==> config.mk <==
export PLATFORM = ihp-sg13g2
export DESIGN_NAME = l1_bus_unit
export DESIGN_NICKNAME = d
export VERILOG_FILES = /design/src/rtl/l1_bus_unit_pkg.sv /design/src/rtl/l1_bus_unit.sv
export SDC_FILE = /design/constraint.sdc
export NUM_CORES = 1
export LEC_CHECK = 0
export BUFFER_PORTS_ARGS = -buffer_cell sg13g2_buf_4
export CORE_UTILIZATION = 40
export DETAILED_ROUTE_END_ITERATION = 8
export PLACE_DENSITY_LB_ADDON = 0.3
export SLEW_MARGIN = 25
export SYNTH_ARGS = -nofsm -noshare
export SYNTH_HDL_FRONTEND = slang
export SYNTH_SLANG_ARGS = --single-unit
==> constraint.sdc <==
create_clock -name clk -period 2.9 [get_ports clk]
set_input_delay 0.58 -clock clk [delete_from_list [all_inputs] [get_ports clk]]
set_output_delay 0.58 -clock clk [all_outputs]
set_load 0.005 [all_outputs]
==> src/rtl/l1_bus_unit_pkg.sv <==
// Shared CPU bus definitions: bus-unit FSM states, access size codes and the
// beat-index width helper used by the L1 bus unit.
package l1_bus_unit_pkg;

    typedef enum logic [2:0] {
        ST_IDLE = 3'd0,
        ST_WT   = 3'd1,
        ST_RD   = 3'd2,
        ST_LINE = 3'd3,
        ST_DONE = 3'd4
    } bus_state_e;

    localparam logic [3:0] SZ_B = 4'd1;
    localparam logic [3:0] SZ_H = 4'd2;
    localparam logic [3:0] SZ_W = 4'd4;
    localparam logic [3:0] SZ_D = 4'd8;

    localparam int BEAT_BYTES = 8;

    function automatic int beat_idx_w(input int line_bytes);
        return $clog2(line_bytes / BEAT_BYTES);
    endfunction

endpackage

==> src/rtl/l1_bus_unit.sv <==
// L1 bus unit: runs one arbitrated write-through, single read or line fill on the
// req/ack master bus and closes it with exactly one trans_rdy or bus_error pulse.
module l1_bus_unit
    import l1_bus_unit_pkg::*;
#(
    parameter int LINE_BYTES = 64,
    parameter int TIMEOUT    = 1023
) (
    input  logic        clk,
    input  logic        rst,
    input  logic        write_through_req,
    input  logic        read_req,
    input  logic        read_line_req,
    input  logic [3:0]  size,
    input  logic [63:0] pa,
    input  logic [63:0] wt_data,
    output logic [63:0] line_data,
    output logic [10:0] addr_count,
    output logic        line_write,
    output logic        cache_entry_write,
    output logic        trans_rdy,
    output logic        bus_error,
    output logic        m_req,
    output logic        m_we,
    output logic [63:0] m_addr,
    output logic [3:0]  m_size,
    output logic [63:0] m_wdata,
    input  logic [63:0] m_rdata,
    input  logic        m_ack,
    input  logic        m_err
);

    localparam int                BEAT_W    = beat_idx_w(LINE_BYTES);
    localparam int                TMO_W     = $clog2(TIMEOUT + 1);
    localparam logic [BEAT_W-1:0] LAST_BEAT = BEAT_W'(LINE_BYTES / BEAT_BYTES - 1);
    localparam logic [TMO_W-1:0]  TMO_LIM   = TMO_W'(TIMEOUT);
    localparam logic [63:0]       LINE_MASK = ~(64'(LINE_BYTES) - 64'd1);

    bus_state_e        r_state;
    logic [BEAT_W-1:0] r_beat;
    logic [TMO_W-1:0]  r_tmo;
    logic              r_m_req;
    logic              r_m_we;
    logic [63:0]       r_m_addr;
    logic [3:0]        r_m_size;
    logic [63:0]       r_m_wdata;
    logic [63:0]       r_line_data;
    logic [10:0]       r_addr_count;
    logic              r_line_write;
    logic              r_cache_entry_write;
    logic              r_trans_rdy;
    logic              r_bus_error;

    bus_state_e        w_state_nx;
    logic [BEAT_W-1:0] w_beat_nx;
    logic [TMO_W-1:0]  w_tmo_nx;
    logic              w_m_req_nx;
    logic              w_m_we_nx;
    logic [63:0]       w_m_addr_nx;
    logic [3:0]        w_m_size_nx;
    logic [63:0]       w_m_wdata_nx;
    logic [63:0]       w_line_data_nx;
    logic [10:0]       w_addr_count_nx;
    logic              w_line_write_nx;
    logic              w_cache_entry_write_nx;
    logic              w_trans_rdy_nx;
    logic              w_bus_error_nx;

    logic              w_tmo_hit;
    logic              w_fail;
    logic              w_ack;

    // An ack arriving in the expiry cycle still counts; m_err beats a simultaneous ack.
    assign w_tmo_hit = r_m_req && (r_tmo == TMO_LIM) && !m_ack;
    assign w_fail    = r_m_req && (m_err || w_tmo_hit);
    assign w_ack     = r_m_req && m_ack && !m_err;

    // Next-state and next-output decode for the transaction FSM.
    always_comb begin
        w_state_nx             = r_state;
        w_beat_nx              = r_beat;
        w_tmo_nx               = r_tmo;
        w_m_req_nx             = r_m_req;
        w_m_we_nx              = r_m_we;
        w_m_addr_nx            = r_m_addr;
        w_m_size_nx            = r_m_size;
        w_m_wdata_nx           = r_m_wdata;
        w_line_data_nx         = r_line_data;
        w_addr_count_nx        = r_addr_count;
        w_line_write_nx        = 1'b0;
        w_cache_entry_write_nx = 1'b0;
        w_trans_rdy_nx         = 1'b0;
        w_bus_error_nx         = 1'b0;

        if (r_m_req && (r_tmo != TMO_LIM)) begin
            w_tmo_nx = r_tmo + TMO_W'(1'b1);
        end else begin
            w_tmo_nx = r_tmo;
        end

        case (r_state)
            ST_IDLE: begin
                if (write_through_req) begin
                    w_state_nx   = ST_WT;
                    w_m_req_nx   = 1'b1;
                    w_m_we_nx    = 1'b1;
                    w_m_addr_nx  = pa;
                    w_m_size_nx  = size;
                    w_m_wdata_nx = wt_data;
                    w_tmo_nx     = '0;
                    w_beat_nx    = '0;
                end else if (read_line_req) begin
                    w_state_nx   = ST_LINE;
                    w_m_req_nx   = 1'b1;
                    w_m_we_nx    = 1'b0;
                    w_m_addr_nx  = pa & LINE_MASK;
                    w_m_size_nx  = SZ_D;
                    w_m_wdata_nx = wt_data;
                    w_tmo_nx     = '0;
                    w_beat_nx    = '0;
                end else if (read_req) begin
                    w_state_nx   = ST_RD;
                    w_m_req_nx   = 1'b1;
                    w_m_we_nx    = 1'b0;
                    w_m_addr_nx  = pa;
                    w_m_size_nx  = size;
                    w_m_wdata_nx = wt_data;
                    w_tmo_nx     = '0;
                    w_beat_nx    = '0;
                end else begin
                    w_state_nx = ST_IDLE;
                end
            end
            ST_WT: begin
                if (w_fail) begin
                    w_state_nx     = ST_DONE;
                    w_m_req_nx     = 1'b0;
                    w_bus_error_nx = 1'b1;
                end else if (w_ack) begin
                    w_state_nx     = ST_DONE;
                    w_m_req_nx     = 1'b0;
                    w_trans_rdy_nx = 1'b1;
                    w_tmo_nx       = '0;
                end else begin
                    w_state_nx = ST_WT;
                end
            end
            ST_RD: begin
                if (w_fail) begin
                    w_state_nx     = ST_DONE;
                    w_m_req_nx     = 1'b0;
                    w_bus_error_nx = 1'b1;
                end else if (w_ack) begin
                    w_state_nx      = ST_DONE;
                    w_m_req_nx      = 1'b0;
                    w_trans_rdy_nx  = 1'b1;
                    w_line_data_nx  = m_rdata;
                    w_addr_count_nx = 11'd0;
                    w_tmo_nx        = '0;
                end else begin
                    w_state_nx = ST_RD;
                end
            end
            ST_LINE: begin
                if (w_fail) begin
                    w_state_nx     = ST_DONE;
                    w_m_req_nx     = 1'b0;
                    w_bus_error_nx = 1'b1;
                end else if (w_ack) begin
                    w_line_data_nx  = m_rdata;
                    w_addr_count_nx = {{(11 - BEAT_W){1'b0}}, r_beat};
                    w_line_write_nx = 1'b1;
                    w_tmo_nx        = '0;
                    if (r_beat == LAST_BEAT) begin
                        w_state_nx             = ST_DONE;
                        w_m_req_nx             = 1'b0;
                        w_trans_rdy_nx         = 1'b1;
                        w_cache_entry_write_nx = 1'b1;
                    end else begin
                        w_state_nx  = ST_LINE;
                        w_beat_nx   = r_beat + BEAT_W'(1'b1);
                        w_m_addr_nx = r_m_addr + 64'd8;
                    end
                end else begin
                    w_state_nx = ST_LINE;
                end
            end
            ST_DONE: begin
                // Absorbs the cycle in which the mux drops its grant.
                w_state_nx = ST_IDLE;
            end
            default: begin
                w_state_nx = ST_IDLE;
                w_m_req_nx = 1'b0;
            end
        endcase
    end

    // State, counters and all bus/cache outputs registered together.
    always_ff @(posedge clk) begin
        if (rst) begin
            r_state             <= ST_IDLE;
            r_beat              <= '0;
            r_tmo               <= '0;
            r_m_req             <= 1'b0;
            r_m_we              <= 1'b0;
            r_m_addr            <= 64'd0;
            r_m_size            <= 4'd0;
            r_m_wdata           <= 64'd0;
            r_line_data         <= 64'd0;
            r_addr_count        <= 11'd0;
            r_line_write        <= 1'b0;
            r_cache_entry_write <= 1'b0;
            r_trans_rdy         <= 1'b0;
            r_bus_error         <= 1'b0;
        end else begin
            r_state             <= w_state_nx;
            r_beat              <= w_beat_nx;
            r_tmo               <= w_tmo_nx;
            r_m_req             <= w_m_req_nx;
            r_m_we              <= w_m_we_nx;
            r_m_addr            <= w_m_addr_nx;
            r_m_size            <= w_m_size_nx;
            r_m_wdata           <= w_m_wdata_nx;
            r_line_data         <= w_line_data_nx;
            r_addr_count        <= w_addr_count_nx;
            r_line_write        <= w_line_write_nx;
            r_cache_entry_write <= w_cache_entry_write_nx;
            r_trans_rdy         <= w_trans_rdy_nx;
            r_bus_error         <= w_bus_error_nx;
        end
    end

    assign line_data         = r_line_data;
    assign addr_count        = r_addr_count;
    assign line_write        = r_line_write;
    assign cache_entry_write = r_cache_entry_write;
    assign trans_rdy         = r_trans_rdy;
    assign bus_error         = r_bus_error;
    assign m_req             = r_m_req;
    assign m_we              = r_m_we;
    assign m_addr            = r_m_addr;
    assign m_size            = r_m_size;
    assign m_wdata           = r_m_wdata;

endmodule

==> ihp-sg13g2_excerpts/config.mk <==
# From ihp-sg13g2/config.mk (excerpt)
# A value set with ?= is a default, which the design's own settings replace.
export DONT_USE_CELLS += \
sg13g2_lgcp_1 \
sg13g2_sighold \
sg13g2_slgcp_1 \
sg13g2_dfrbp_2
export CORE_MARGIN ?= 17.5
export PLACE_DENSITY ?= 0.65
export MIN_ROUTING_LAYER    ?= Metal2
export MAX_ROUTING_LAYER    ?= Metal5
==> ihp-sg13g2_excerpts/tech.lef <==
# From ihp-sg13g2/lef/sg13g2_tech.lef (excerpt)
LAYER Metal2
  TYPE ROUTING ;
  DIRECTION VERTICAL ;
  PITCH 0.48 ;
  WIDTH 0.20 ;
END Metal2
LAYER Metal3
  TYPE ROUTING ;
  DIRECTION HORIZONTAL ;
  PITCH 0.42 ;
  WIDTH 0.20 ;
END Metal3
LAYER Metal4
  TYPE ROUTING ;
  DIRECTION VERTICAL ;
  PITCH 0.48 ;
  WIDTH 0.20 ;
END Metal4
LAYER Metal5
  TYPE ROUTING ;
  DIRECTION HORIZONTAL ;
  PITCH 0.42 ;
  WIDTH 0.20 ;
END Metal5
# From ihp-sg13g2/lef/sg13g2_stdcell.lef (excerpt)
SITE CoreSite
  CLASS CORE ;
  SIZE 0.48 BY 3.78 ;
END CoreSite
==> ihp-sg13g2_excerpts/setRC.tcl <==
# From ihp-sg13g2/setRC.tcl (excerpt)
# kohm/um and pF/um, for estimates until the routed wires are extracted.
set_layer_rc -layer Metal2 -resistance 2.53519E-03 -capacitance 1.69121E-04
set_layer_rc -layer Metal3 -resistance 1.54329E-03 -capacitance 1.82832E-04
set_layer_rc -layer Metal4 -resistance 6.31424E-04 -capacitance 1.66454E-04
set_layer_rc -layer Metal5 -resistance 6.84051E-04 -capacitance 8.57431E-05
set_wire_rc -signal -resistance 2.07259E-03 -capacitance 1.73072E-04
set_wire_rc -clock -resistance 2.48603E-03 -capacitance 1.44812E-04
==> ihp-sg13g2_excerpts/cells.lib <==
/* An excerpt, not the whole library; the values are those that the flow read. Cells: for some kinds
   of gate, the type with the most total area after synthesis of the first run. Some cells of the
   worst setup path after synthesis of the first run are included. Some of that path's arcs have
   their delay table, with only the index points near the path's slews and loads. Further tables are
   examples, with their first few index points only. Other cells, attributes and tables are omitted.
   */
/* ihp-sg13g2/lib/sg13g2_stdcell_typ_1p20V_25C.lib */
library (sg13g2_stdcell_typ_1p20V_25C) {
  delay_model : table_lookup;
  capacitive_load_unit (1,pf);
  leakage_power_unit : "1pW";
  time_unit : "1ns";
  voltage_unit : "1V";
  input_threshold_pct_fall : 50;
  input_threshold_pct_rise : 50;
  nom_temperature : 25;
  nom_voltage : 1.2;
  output_threshold_pct_fall : 50;
  output_threshold_pct_rise : 50;
  slew_lower_threshold_pct_fall : 20;
  slew_lower_threshold_pct_rise : 20;
  slew_upper_threshold_pct_fall : 80;
  slew_upper_threshold_pct_rise : 80;
  operating_conditions (sg13g2_stdcell_typ_1p20V_25C) {
    process : 1;
    temperature : 25;
    voltage : 1.2;
  }
  lu_table_template (TIMING_DELAY_7x7ds1) {
    variable_1 : input_net_transition;
    variable_2 : total_output_net_capacitance;
  }
  power_lut_template (passive_POWER_7x1ds1) {
    variable_1 : input_transition_time;
  }
  cell (sg13g2_a21oi_1) {
    area : 9.072;
    cell_leakage_power : 114.477;
    pin (Y) {
      direction : "output";
      function : "!((A1*A2)+B1)";
      timing () {
        related_pin : "A2";
        timing_sense : negative_unate;
        timing_type : combinational;
        cell_rise (TIMING_DELAY_7x7ds1) {
          index_1 ("0.0186, 0.0966");
          index_2 ("0.001, 0.0234, 0.039");
          values ( \
            "0.0549455, 0.186451, 0.276798", \
            "0.0831245, 0.219637, 0.310125" \
          );
        }
      }
    }
    pin (A1) {
      direction : "input";
      capacitance : 0.00301392;
    }
    pin (A2) {
      direction : "input";
      capacitance : 0.00304949;
    }
    pin (B1) {
      direction : "input";
      capacitance : 0.00287829;
    }
  }
  cell (sg13g2_and3_1) {
    area : 12.7008;
    pin (X) {
      direction : "output";
      function : "(A*B*C)";
      timing () {
        related_pin : "A";
        timing_sense : positive_unate;
        timing_type : combinational;
        cell_rise (TIMING_DELAY_7x7ds1) {
          index_1 ("0.0186, 0.0966");
          index_2 ("0.001, 0.0234");
          values ( \
            "0.0899004, 0.165508", \
            "0.1217, 0.197818" \
          );
        }
      }
    }
    pin (A) {
      direction : "input";
      capacitance : 0.00253572;
    }
    pin (B) {
      direction : "input";
      capacitance : 0.00251441;
    }
    pin (C) {
      direction : "input";
      capacitance : 0.00252248;
    }
  }
  cell (sg13g2_buf_2) {
    area : 9.072;
    pin (X) {
      direction : "output";
      function : "A";
      timing () {
        related_pin : "A";
        timing_sense : positive_unate;
        timing_type : combinational;
        cell_rise (TIMING_DELAY_7x7ds1) {
          index_1 ("0.0186, 0.0966, 0.174");
          index_2 ("0.001, 0.0468");
          values ( \
            "0.0560683, 0.126202", \
            "0.0935084, 0.164723", \
            "0.117733, 0.190429" \
          );
        }
      }
    }
    pin (A) {
      direction : "input";
      capacitance : 0.00261926;
    }
  }
  cell (sg13g2_dfrbpq_1) {
    area : 48.9888;
    cell_leakage_power : 510.516;
    pin (Q) {
      direction : "output";
      function : "IQ";
    }
    pin (CLK) {
      direction : "input";
      capacitance : 0.00276968;
      internal_power () {
        rise_power (passive_POWER_7x1ds1) {
          index_1 ("0.0186, 0.0966, 0.174");
          values ( \
            "0.0110468, 0.0106605, 0.0106869" \
          );
        }
      }
    }
    pin (D) {
      direction : "input";
      capacitance : 0.00141962;
    }
    pin (RESET_B) {
      direction : "input";
      capacitance : 0.00508666;
    }
    ff (IQ,IQN) {
      clear : "RESET_B'";
      clocked_on : "CLK";
      next_state : "D";
    }
  }
  cell (sg13g2_nand2_1) {
    area : 7.2576;
    cell_leakage_power : 81.2456;
    pin (Y) {
      direction : "output";
      function : "!(A*B)";
    }
    pin (A) {
      direction : "input";
      capacitance : 0.00288593;
    }
    pin (B) {
      direction : "input";
      capacitance : 0.00297812;
    }
  }
  cell (sg13g2_nand3b_1) {
    area : 12.7008;
    pin (Y) {
      direction : "output";
      function : "!(!A_N*B*C)";
      timing () {
        related_pin : "A_N";
        timing_sense : positive_unate;
        timing_type : combinational;
        cell_fall (TIMING_DELAY_7x7ds1) {
          index_1 ("0.0186, 0.0966");
          index_2 ("0.001, 0.0234, 0.039");
          values ( \
            "0.0761481, 0.214057, 0.307378", \
            "0.107709, 0.245637, 0.339225" \
          );
        }
      }
    }
    pin (A_N) {
      direction : "input";
      capacitance : 0.00222256;
    }
    pin (B) {
      direction : "input";
      capacitance : 0.00297309;
    }
    pin (C) {
      direction : "input";
      capacitance : 0.00298984;
    }
  }
  cell (sg13g2_or2_1) {
    area : 9.072;
    pin (X) {
      direction : "output";
      function : "(A+B)";
      timing () {
        related_pin : "A";
        timing_sense : positive_unate;
        timing_type : combinational;
        cell_fall (TIMING_DELAY_7x7ds1) {
          index_1 ("0.0966, 0.174");
          index_2 ("0.001, 0.0234, 0.039");
          values ( \
            "0.122088, 0.187558, 0.223618", \
            "0.142595, 0.209748, 0.246085" \
          );
        }
      }
    }
    pin (A) {
      direction : "input";
      capacitance : 0.00246875;
    }
    pin (B) {
      direction : "input";
      capacitance : 0.00229712;
    }
  }
}
-- Cells and area after synthesis of the first run, for the excerpt's cell types
- cells by type (cell type ; number ; area (µm²)):
    dfrbpq_1 ; 221 ; 10826.5
    nand2_1 ; 307 ; 2228.1
    a21oi_1 ; 191 ; 1732.8
    buf_2 ; 25 ; 226.8
    and3_1 ; 15 ; 190.5
    nand3b_1 ; 9 ; 114.3
    or2_1 ; 12 ; 108.9
    types not in the excerpt (29) ; 528 ; 5108.7
    all cells ; 1308 ; 20536.5

-- Slew, load and delay along the worst setup path after synthesis of the first run
Ideal clock, no wire load.
- path type: input-to-reg
- input arrival: 0.5800 ns
- arcs (cell type ; arc ; transitions ; input slew (ns) ; fanout ; load capacitance (pF) ; cell delay (ns)):
    nand3b_1 ; A_N -> Y ; fall -> fall ; 0.0000 ; 1 ; 0.0022 ; 0.0762
    buf_1 ; A -> X ; fall -> fall ; 0.0503 ; 10 ; 0.0302 ; 0.1371
    or2_1 ; A -> X ; fall -> fall ; 0.1004 ; 1 ; 0.0026 ; 0.1277
    buf_2 ; A -> X ; fall -> fall ; 0.0277 ; 5 ; 0.0145 ; 0.0834
    a21oi_1 ; A2 -> Y ; fall -> rise ; 0.0355 ; 1 ; 0.0039 ; 0.0780
    buf_4 ; A -> X ; rise -> rise ; 0.0629 ; 9 ; 0.0317 ; 0.1198
    and3_1 ; A -> X ; rise -> rise ; 0.0497 ; 1 ; 0.0027 ; 0.1082
    buf_2 ; A -> X ; rise -> rise ; 0.0315 ; 4 ; 0.0124 ; 0.0797
    nand3_1 ; C -> Y ; rise -> fall ; 0.0376 ; 1 ; 0.0030 ; 0.0753
    a221oi_1 ; B2 -> Y ; fall -> rise ; 0.0630 ; 1 ; 0.0014 ; 0.1275
- data arrival time: 1.5930 ns
- required time: 2.7616 ns
- setup slack: 1.1685 ns

==> results of run 1 <==
-- kinds of logic after synthesis --
family / after synthesis / synth area share
mux: 9 / 0.00795
xor+xnor: 9 / 0.00636
buf+inv: 149 / 0.0610
other cells: 2 / 0.000707
flops: 221 / 0.527
compound gates: 316 / 0.148
simple gates: 602 / 0.249
-- metrics by stage --
step	area [um^2]	setup slack, ns	hold WS (ns)	total power, uW	utilization
after floorplan	22200	1.17	0.281	5230	-
after global placement	27900	0.562	0.288	5920	0.553
after detailed placement	27900	0.487	0.290	5950	0.553
after CTS	29300	0.813	0.299	8380	0.581
after global routing	29300	0.636	0.310	8650	0.581
final	29300	0.774	0.297	8370	0.581
-- sequential cells by signal, indices dropped and copies added (netlist names), 3 cells and up --
name / count
addr_count: 3
r_beat: 3
line_data: 64
m_wdata: 64
m_addr: 64
r_tmo: 10
m_size: 4
r_state: 3
-- cells in the final DEF, fill, tap and decap left out, types with 43 or more instances in the layout --
cell type    n
buf_1      123
o21ai_1     74
nor3_1      43
a21oi_1    191
tiehi      221
nand3_1     43
nand2_1    307
dfrbpq_1   221
nor2_1      68
buf_4      407
-- routing by layer --
metal   wire length [um]  share of wire
Metal2             29100           0.51
Metal3             26000           0.46
Metal4              1550          0.027
Metal5                 9        0.00016
-- report_power, final --
group | total (uW) | internal, uW | switching (uW)
clock network | 2440 | 1550 | 896
logic | 1260 | 610 | 644
registers | 4670 | 4490 | 180
total | 8370 | 6650 | 1720
-- worst min path at each step --
stage / cells after the start / from / end / slack (ns)
6_report: 2 / addr_count[1] / addr_count[1] / 0.30
5_1_grt: 2 / line_data[63] / line_data[63] / 0.31
4_1_cts: 2 / addr_count[1] / addr_count[1] / 0.30
3_5_place_dp: 2 / addr_count[1] / addr_count[1] / 0.29
3_3_place_gp: 2 / m_size[1] / m_size[1] / 0.29
2_1_floorplan: 2 / m_size[0] / m_size[0] / 0.28
-- synth_stat cells (all sizes together), types with 18 or more instances --
master  count
nand2     307
dfrbpq    221
a21oi     191
buf       128
o21ai      74
nor2       71
nor3       46
nand3      43
nand4      28
inv        21
nor4       21
and2       20
a21o       18
a22oi      18
-- worst max-delay path, cell delays in order, from the launching register on --
cell and delay, ns:
dfrbpq_1 0.27, nand4_1 0.31, nor4_1 0.37, nand4_1 0.51, nor2_2 0.23, nand3_1 0.12
a221oi_1 0.15
-- final cells by class --
type | instances | area, um^2 | area share
Sequential cell | 221 | 10800 | 0.369
Timing Repair Buffer | 535 | 6850 | 0.234
Multi-Input combinational cell | 936 | 8440 | 0.288
Tie cell | 229 | 1660 | 0.0567
Inverter | 21 | 114 | 0.00390
Clock buffer | 34 | 1410 | 0.0482
==> impl_metrics.toml, run 1 <==
[status]
status = "complete, no violations"

[floorplanning]
die_h_um = 262
core-area_um2 = 50400
well_tap_count = 0
die_area_um2 = 68400
start_util = 0.407
ioPinCount = 416
fp-row-count = 59
die_w_um = 262

[power_and_ir_drop]
leakage_uw = 1.52
peakVddDrop_v = 0.00391
p_per_area_nw_per_um2 = 286

[grt]
grt_pass1_vias = 11400
grtUsagemetal2 = 0.258
top_usage_layer = "Metal2"
metal3_usage = 0.173
gr-total-overflow = 0
grt.metal4_usage = 0.00170
grt_antenna_before_repair = 0
grt_usage = 0.106
grt_max_degree = 9
grt_pass1_wl_um = 84900

[cells_and_area]
nFillCells = 2722
fin_nets = 2180
stdcell_count = 1976
drive_gt1_frac = 0.233
area_delta_synth_final_pct = 42.7
n_antenna_cell = 0

[clock_tree]
cts_tree = "built"
h-tree-depth = 2
clk_pin_slew_ns = 0.03
postCtsSetupRepairBufs = 0
cts_resized = 0
root_buffer = "buf_8"
clock-sinks = 221
hold_buffers = 0
numCtsBuffers = 33
clockBufferDepth = 3
clkLatencyLatePin_ns = 0.31

[timing]
setup_viol = 0
max_freq_ghz = 0.470
period_minus_slack_ns = 2.13
finalClockSkew_ns = 0.0132
drv_slew = 0
finalSetupTns_ns = 0
max_slew_margin = 0.810
worstMarginPinSlew_ns = 0.476
fin_crit_sh = 0.733
drv_fanout = 0
hold_violations = 0
rsz0062_at_grt = "false"

[yosys]
synth_area_per_cell_um2 = 15.7
yosysTopAreaCellShare = 0.527
synthCells = 1308
ys_top_cells_by_area = "dfrbpq_1 (53%), nand2_1 (11%), a21oi_1 (8.4%)"
ys_seq_area_frac = 0.527
syn_area_um2 = 20500
synth_area_leader_cell = "dfrbpq_1"
yosys_warnings = 1
synth_flop_cell = "dfrbpq_1"
synth_cell_types = 36
ys_ff_latch = 221

[drt]
first_pass_iters = 5
ant_nets = 0
routed_wl_um = 56600
vias_per_cell = 5.65
routedWlPerCell_um = 28.7
route.detailed.drc = 0
vias = 11200
dr.first_iter.drc_count = 592

[critical_path]
reg2reg_to = "m_addr[57]"
crit_required_ns = 3.06
crit_path_end = "m_addr[57]"
crit_start = "m_addr[22]"
path_max_fanout = 7
critPathArrivalTime_ns = 2.29
worstSetupPathType = "reg -> reg"
endpoint_kind = "flip-flop"
rr_startpoint = "m_addr[22]"
cp-start-kind = "flip-flop"
r2r_cells = 6
r2r_slack_ns = 0.77

[placed_design]
globalplace.congestion = 0.576
dp.cells = 1942
port_buffers = 407
hpwl_um = 46800

[worst_hold_path]
worstHoldPathType = "reg -> reg"

[flow_run]
maxCapViolCount = 0
(Power assumes the default switching activity.)
==> inputs of run 2 (changes only) <==
ABC_AREA = 1   (was unset)
clock period = 1.9 ns   (was 2.9 ns; I/O delays follow)
==> run 2 against run 1 <==
Compared with the run above: the flow now finishes with violations (setup timing); core utilization is 3.2 points higher; power increased by 70%; wire length shrank 6.4%; sequential cell count unchanged; clock skew down 0.00068 ns; critical path type unchanged; worst hold slack got worse by 0.057 ns.
==> impl_metrics.toml, run 2 <==
[yosys]
synth_common_cells = "inv_1 (233), dfrbpq_1 (221), o21ai_1 (207), nand2_1 (174), a21oi_1 (151)"
ys_ff_latch = 221
synth_cell_types = 29
synth_area_leader_cell = "dfrbpq_1"
synth.most_common_cell = "inv_1"
ys_seq_area_frac = 0.547
ys_top_cells_by_area = "dfrbpq_1 (55%), o21ai_1 (9.5%), a21oi_1 (6.9%)"
yosys_warnings = 1
synthCells = 1318
synth_flop_cell = "dfrbpq_1"
synth_area_per_cell_um2 = 15.0
syn_area_um2 = 19800
yosysTopAreaCellShare = 0.547

[grt]
grt.metal4_usage = 0.000326
grt_antenna_before_repair = 0
grt_max_degree = 9
top_usage_layer = "Metal2"
metal3_usage = 0.173
grtUsagemetal2 = 0.242
grt_usage = 0.102
gr-total-overflow = 0
grt_pass1_vias = 11100
grt_pass1_wl_um = 78800

[drt]
vias = 10600
ant_nets = 0
route.detailed.drc = 0
first_pass_iters = 4
routedWlPerCell_um = 25.3
vias_per_cell = 5.05
routed_wl_um = 53000
dr.first_iter.drc_count = 483

[critical_path]
crit_required_ns = 2.08
path_max_fanout = 3
endpoint_kind = "flip-flop"
worstSetupPathType = "reg -> reg"
cp-start-kind = "flip-flop"
critPathArrivalTime_ns = 2.51

[worst_hold_path]
worstHoldPathType = "in -> reg"

[floorplanning]
die_w_um = 257
fp-row-count = 58
well_tap_count = 0
die_h_um = 257
core-area_um2 = 48600
ioPinCount = 416
start_util = 0.407
die_area_um2 = 66300

[cells_and_area]
fin_nets = 2298
n_antenna_cell = 0
stdcell_count = 2094
area_delta_synth_final_pct = 50.8
nFillCells = 2563
layout_commonest_cell = "buf_4"
drive_gt1_frac = 0.245
utilization = 0.614
layout_common_cells = "buf_4 (410), inv_1 (230), tiehi (221)"

[timing]
max_freq_ghz = 0.428
hold_ws_ns = 0.240
fin_crit_sh = 1.23
setup_viol = 35
drv_slew = 0
rsz0062_at_grt = "true"
drv_fanout = 0
period_minus_slack_ns = 2.34
hold_violations = 0
finalClockSkew_ns = 0.0125
max_slew_margin = 0.851
worstMarginPinSlew_ns = 0.375
final.setup.worst_slack_ns = -0.438

[clock_tree]
cts_tree = "built"
numCtsBuffers = 33
root_buffer = "buf_8"
clockBufferDepth = 3
clock-sinks = 221
clk_pin_slew_ns = 0.03
hold_buffers = 0
clkLatencyLatePin_ns = 0.30
h-tree-depth = 2

[power_and_ir_drop]
p_per_area_nw_per_um2 = 477
leakage_uw = 1.39
peakVddDrop_v = 0.0135
total_power_uw = 14200

[placed_design]
globalplace.congestion = 0.610
port_buffers = 407
dp.cells = 2043
hpwl_um = 44100
pre_cts_ws_ns = -0.422

[status]
violations = "setup timing"
status = "finished with violations"

[flow_run]
maxCapViolCount = 0
## run 2: kinds of logic (layout without fill, tap and decap cells)
group | Yosys count | count (layout) | share of synthesized area
xor gates and xnor gates | 29 | 29 | 0.0213
buffers and inverters | 318 | 867 | 0.0957
AOI/OAI and AO/OA | 401 | 401 | 0.192
other | 2 | 229 | 0.000734
and+or+nand+nor | 347 | 347 | 0.143
DFF | 221 | 221 | 0.547
## run 2: cell type report
| class | instances | area, um^2 | area share |
|---|---|---|---|
| clock buffer | 34 | 1410 | 0.0473 |
| inverter | 233 | 1270 | 0.0427 |
| multi-input combinational | 777 | 7200 | 0.241 |
| sequential | 221 | 10800 | 0.363 |
| tie | 229 | 1660 | 0.0557 |
| timing repair buffer | 600 | 7450 | 0.250 |
## run 2: metrics by stage
step	setup TNS (ns)	instance area (um^2)
floorplan	-8.96	21500
global placement	-6.90	28200
detailed placement	-9.30	28200
CTS	-8.57	29700
global route	-16.72	29800
finish	-9.89	29800
## run 2: path summary, 6_finish.rpt
| path | start | to | slack [ns] | depth (start not counted) |
|---|---|---|---|---|
| hold reg to reg | m_wdata[63] | m_wdata[63] | 0.30 | 2 |
| hold / removal | m_rdata[10] | line_data[10] | 0.24 | 3 |
| setup reg to reg | m_addr[4] | m_addr[57] | -0.44 | 18 |
| setup / recovery | m_addr[4] | m_addr[57] | -0.44 | 18 |
## run 2: metal layers
layer	vias to the layer above	share of wire	routed length [um]
Metal5	-	0	0
Metal4	0	0.022	1140
Metal3	166	0.47	24800
Metal2	4658	0.51	27100
Metal1	5754	-	-
## run 2: what timing repair did
action                                  in CTS  in global routing
gates resized for setup                     12                 17
endpoints found under the setup margin      33                 63
pin swaps                                    6                 18
setup buffers                               16                 13
## run 2: critical path, stage by stage (launching register included)
cell	delay [ns]
dfrbpq_2	0.18
nand2_2	0.06
nor3_2	0.08
nand4_1	0.16
nor3_2	0.12
nand4_1	0.16
nor3_2	0.13
nand4_1	0.14
nor3_2	0.14
nand4_1	0.16
nor3_2	0.17
buf_1	0.11
nand3_1	0.10
nor2b_2	0.09
nand2_2	0.08
o21ai_1	0.10
nand3b_1	0.10
nand2b_1	0.05
a21oi_1	0.07
## run 2: report_power, final
part	internal [uW]	switching, uW	total (uW)
Clock	2360	1340	3710
Sequential	7230	367	7590
Combinational	1460	1470	2920
Total	11000	3180	14200
==> inputs of run 3 (changes only) <==
ABC_AREA = unset   (was 1)
==> run 3 against run 2 <==
Compared with the run above: sequential cell count did not move; combinational power down 33%; worst setup slack improved by 0.64 ns; global-route usage is 0.39 points higher; first-iteration DRC count rose by 9.1%; the flow now finishes without violations; highest routed layer is now Metal5; critical path depth fell by 9; clock skew rose by 0.0035 ns; register-to-register slack better by 0.64 ns.
==> impl_metrics.toml, run 3 (same netlist as run 1, synthesis figures left out) <==
[drt]
wl_metal3_um = 25900
wl_metal2_um = 29500
vias = 11200
metal4_length_um = 1480
routed_wl_um = 56900
route.detailed.drc = 0
dr.first_iter.drc_count = 527
ant_nets = 0
vias_per_cell = 5.58
first_pass_iters = 4
routedWlPerCell_um = 28.4

[grt]
grt_usage = 0.106
gr-total-overflow = 0
grt_antenna_before_repair = 0
grt_pass1_vias = 11300
grt_pass1_wl_um = 84300
grt_max_degree = 9

[floorplanning]
die_area_um2 = 68400
fp-row-count = 59
ioPinCount = 416
die_w_um = 262
core-area_um2 = 50400
die_h_um = 262
well_tap_count = 0
start_util = 0.407

[power_and_ir_drop]
peakVddDrop_v = 0.0175
p_per_area_nw_per_um2 = 432
total_power_uw = 12800
leakage_uw = 1.50

[cells_and_area]
stdcell_area_um2 = 29600
layout_common_cells = "buf_4 (411), nand2_1 (307), dfrbpq_1 (221), tiehi (221), a21oi_1 (191)"
multiInputGateArea_um2 = 8440
layout_commonest_cell = "buf_4"
stdcell_count = 2002
layout.area.seq_um2 = 10800
n_antenna_cell = 0
fin_nets = 2206
drive_gt1_frac = 0.236
area_delta_synth_final_pct = 44.0
nFillCells = 2713

[flow_run]
maxCapViolCount = 0

[timing]
finalSetupTns_ns = 0
max_freq_ghz = 0.588
finalClockSkew_ns = 0.0161
drv_slew = 0
drv_fanout = 0
fin_crit_sh = 0.894
setup_viol = 0
rsz0062_at_grt = "false"
worstMarginPinSlew_ns = 0.363
final.setup.worst_slack_ns = 0.201
max_slew_margin = 0.855
period_minus_slack_ns = 1.70
hold_violations = 0

[clock_tree]
clockBufferDepth = 3
root_buffer = "buf_8"
hold_buffers = 0
h-tree-depth = 2
cts_tree = "built"
postCtsSetupRepairBufs = 0
numCtsBuffers = 33
clkLatencyLatePin_ns = 0.31
clock-sinks = 221
cts_resized = 0
clk_pin_slew_ns = 0.03

[critical_path]
endpoint_kind = "flip-flop"
cp-start-kind = "flip-flop"
critPathArrivalTime_ns = 1.88
critPathMaxStageDelay_ns = 0.28
crit_required_ns = 2.08
r2r_slack_ns = 0.20
path_max_fanout = 8
crit_path_cell_trace = "nand3_1, buf_1, nor2_1, buf_1, buf_1, nand4_1, o21ai_1, a21oi_1, nor3_1"
critPathSlowestCell = "nand4_1"
worstSetupPathType = "reg -> reg"
worst_path_most_repeated_cell = "buf_1"

[status]
status = "complete, no violations"

[placed_design]
dp.cells = 1968
globalplace.congestion = 0.568
pre_cts_ws_ns = 0.0478
hpwl_um = 47400
place_area_um2 = 28200
port_buffers = 407

[worst_hold_path]
worstHoldPathType = "in -> reg"
==> run 3: area by class of cell <==
| class | count | share of cell area |
|---|---|---|
| flip-flops and latches | 221 | 0.366 |
| multi-input cells | 936 | 0.285 |
| repair buffers | 561 | 0.241 |
| tie cells | 229 | 0.0562 |
| clock buffers | 34 | 0.0477 |
| inverters | 21 | 0.00386 |
==> run 3: worst max-delay path, delay by kind of cell, from the launching register on <==
family	cells	cell delay, ns
DFF	1	0.24
buffers and inverters	3	0.51
and+or+nand+nor	4	0.57
AOI/OAI and AO/OA	2	0.24
==> run 3: metrics by stage <==
step / utilization / hold WS [ns]
5_1_grt: 0.587 / 0.208
6_report: 0.587 / 0.245
4_1_cts: 0.587 / 0.216
3_5_place_dp: 0.559 / 0.289
2_1_floorplan: - / 0.281
3_3_place_gp: 0.559 / 0.286
==> run 3: where the power goes <==
part	internal, uW	total (uW)	switching (uW)
sequential	6850	7120	271
clock	2360	3710	1350
combinational	969	1960	988
total	10200	12800	2610
==> run 3: layer usage <==
| metal | GRT usage | part of all wire | vias to the layer above |
|---|---|---|---|
| Metal1 | - | - | 5808 |
| Metal2 | 0.259 | 0.52 | 5111 |
| Metal3 | 0.173 | 0.45 | 259 |
| Metal4 | 0.00120 | 0.026 | 2 |
| Metal5 | 0 | 0.00012 | - |
==> run 3: worst paths after layout <==
check	cells after the start	to	start
worst max-delay path	9	m_addr[25]	m_addr[4]
worst min-delay path	3	line_data[40]	m_rdata[40]
worst max register to register	9	m_addr[25]	m_addr[4]
worst min register to register	2	m_size[0]	m_size[0]
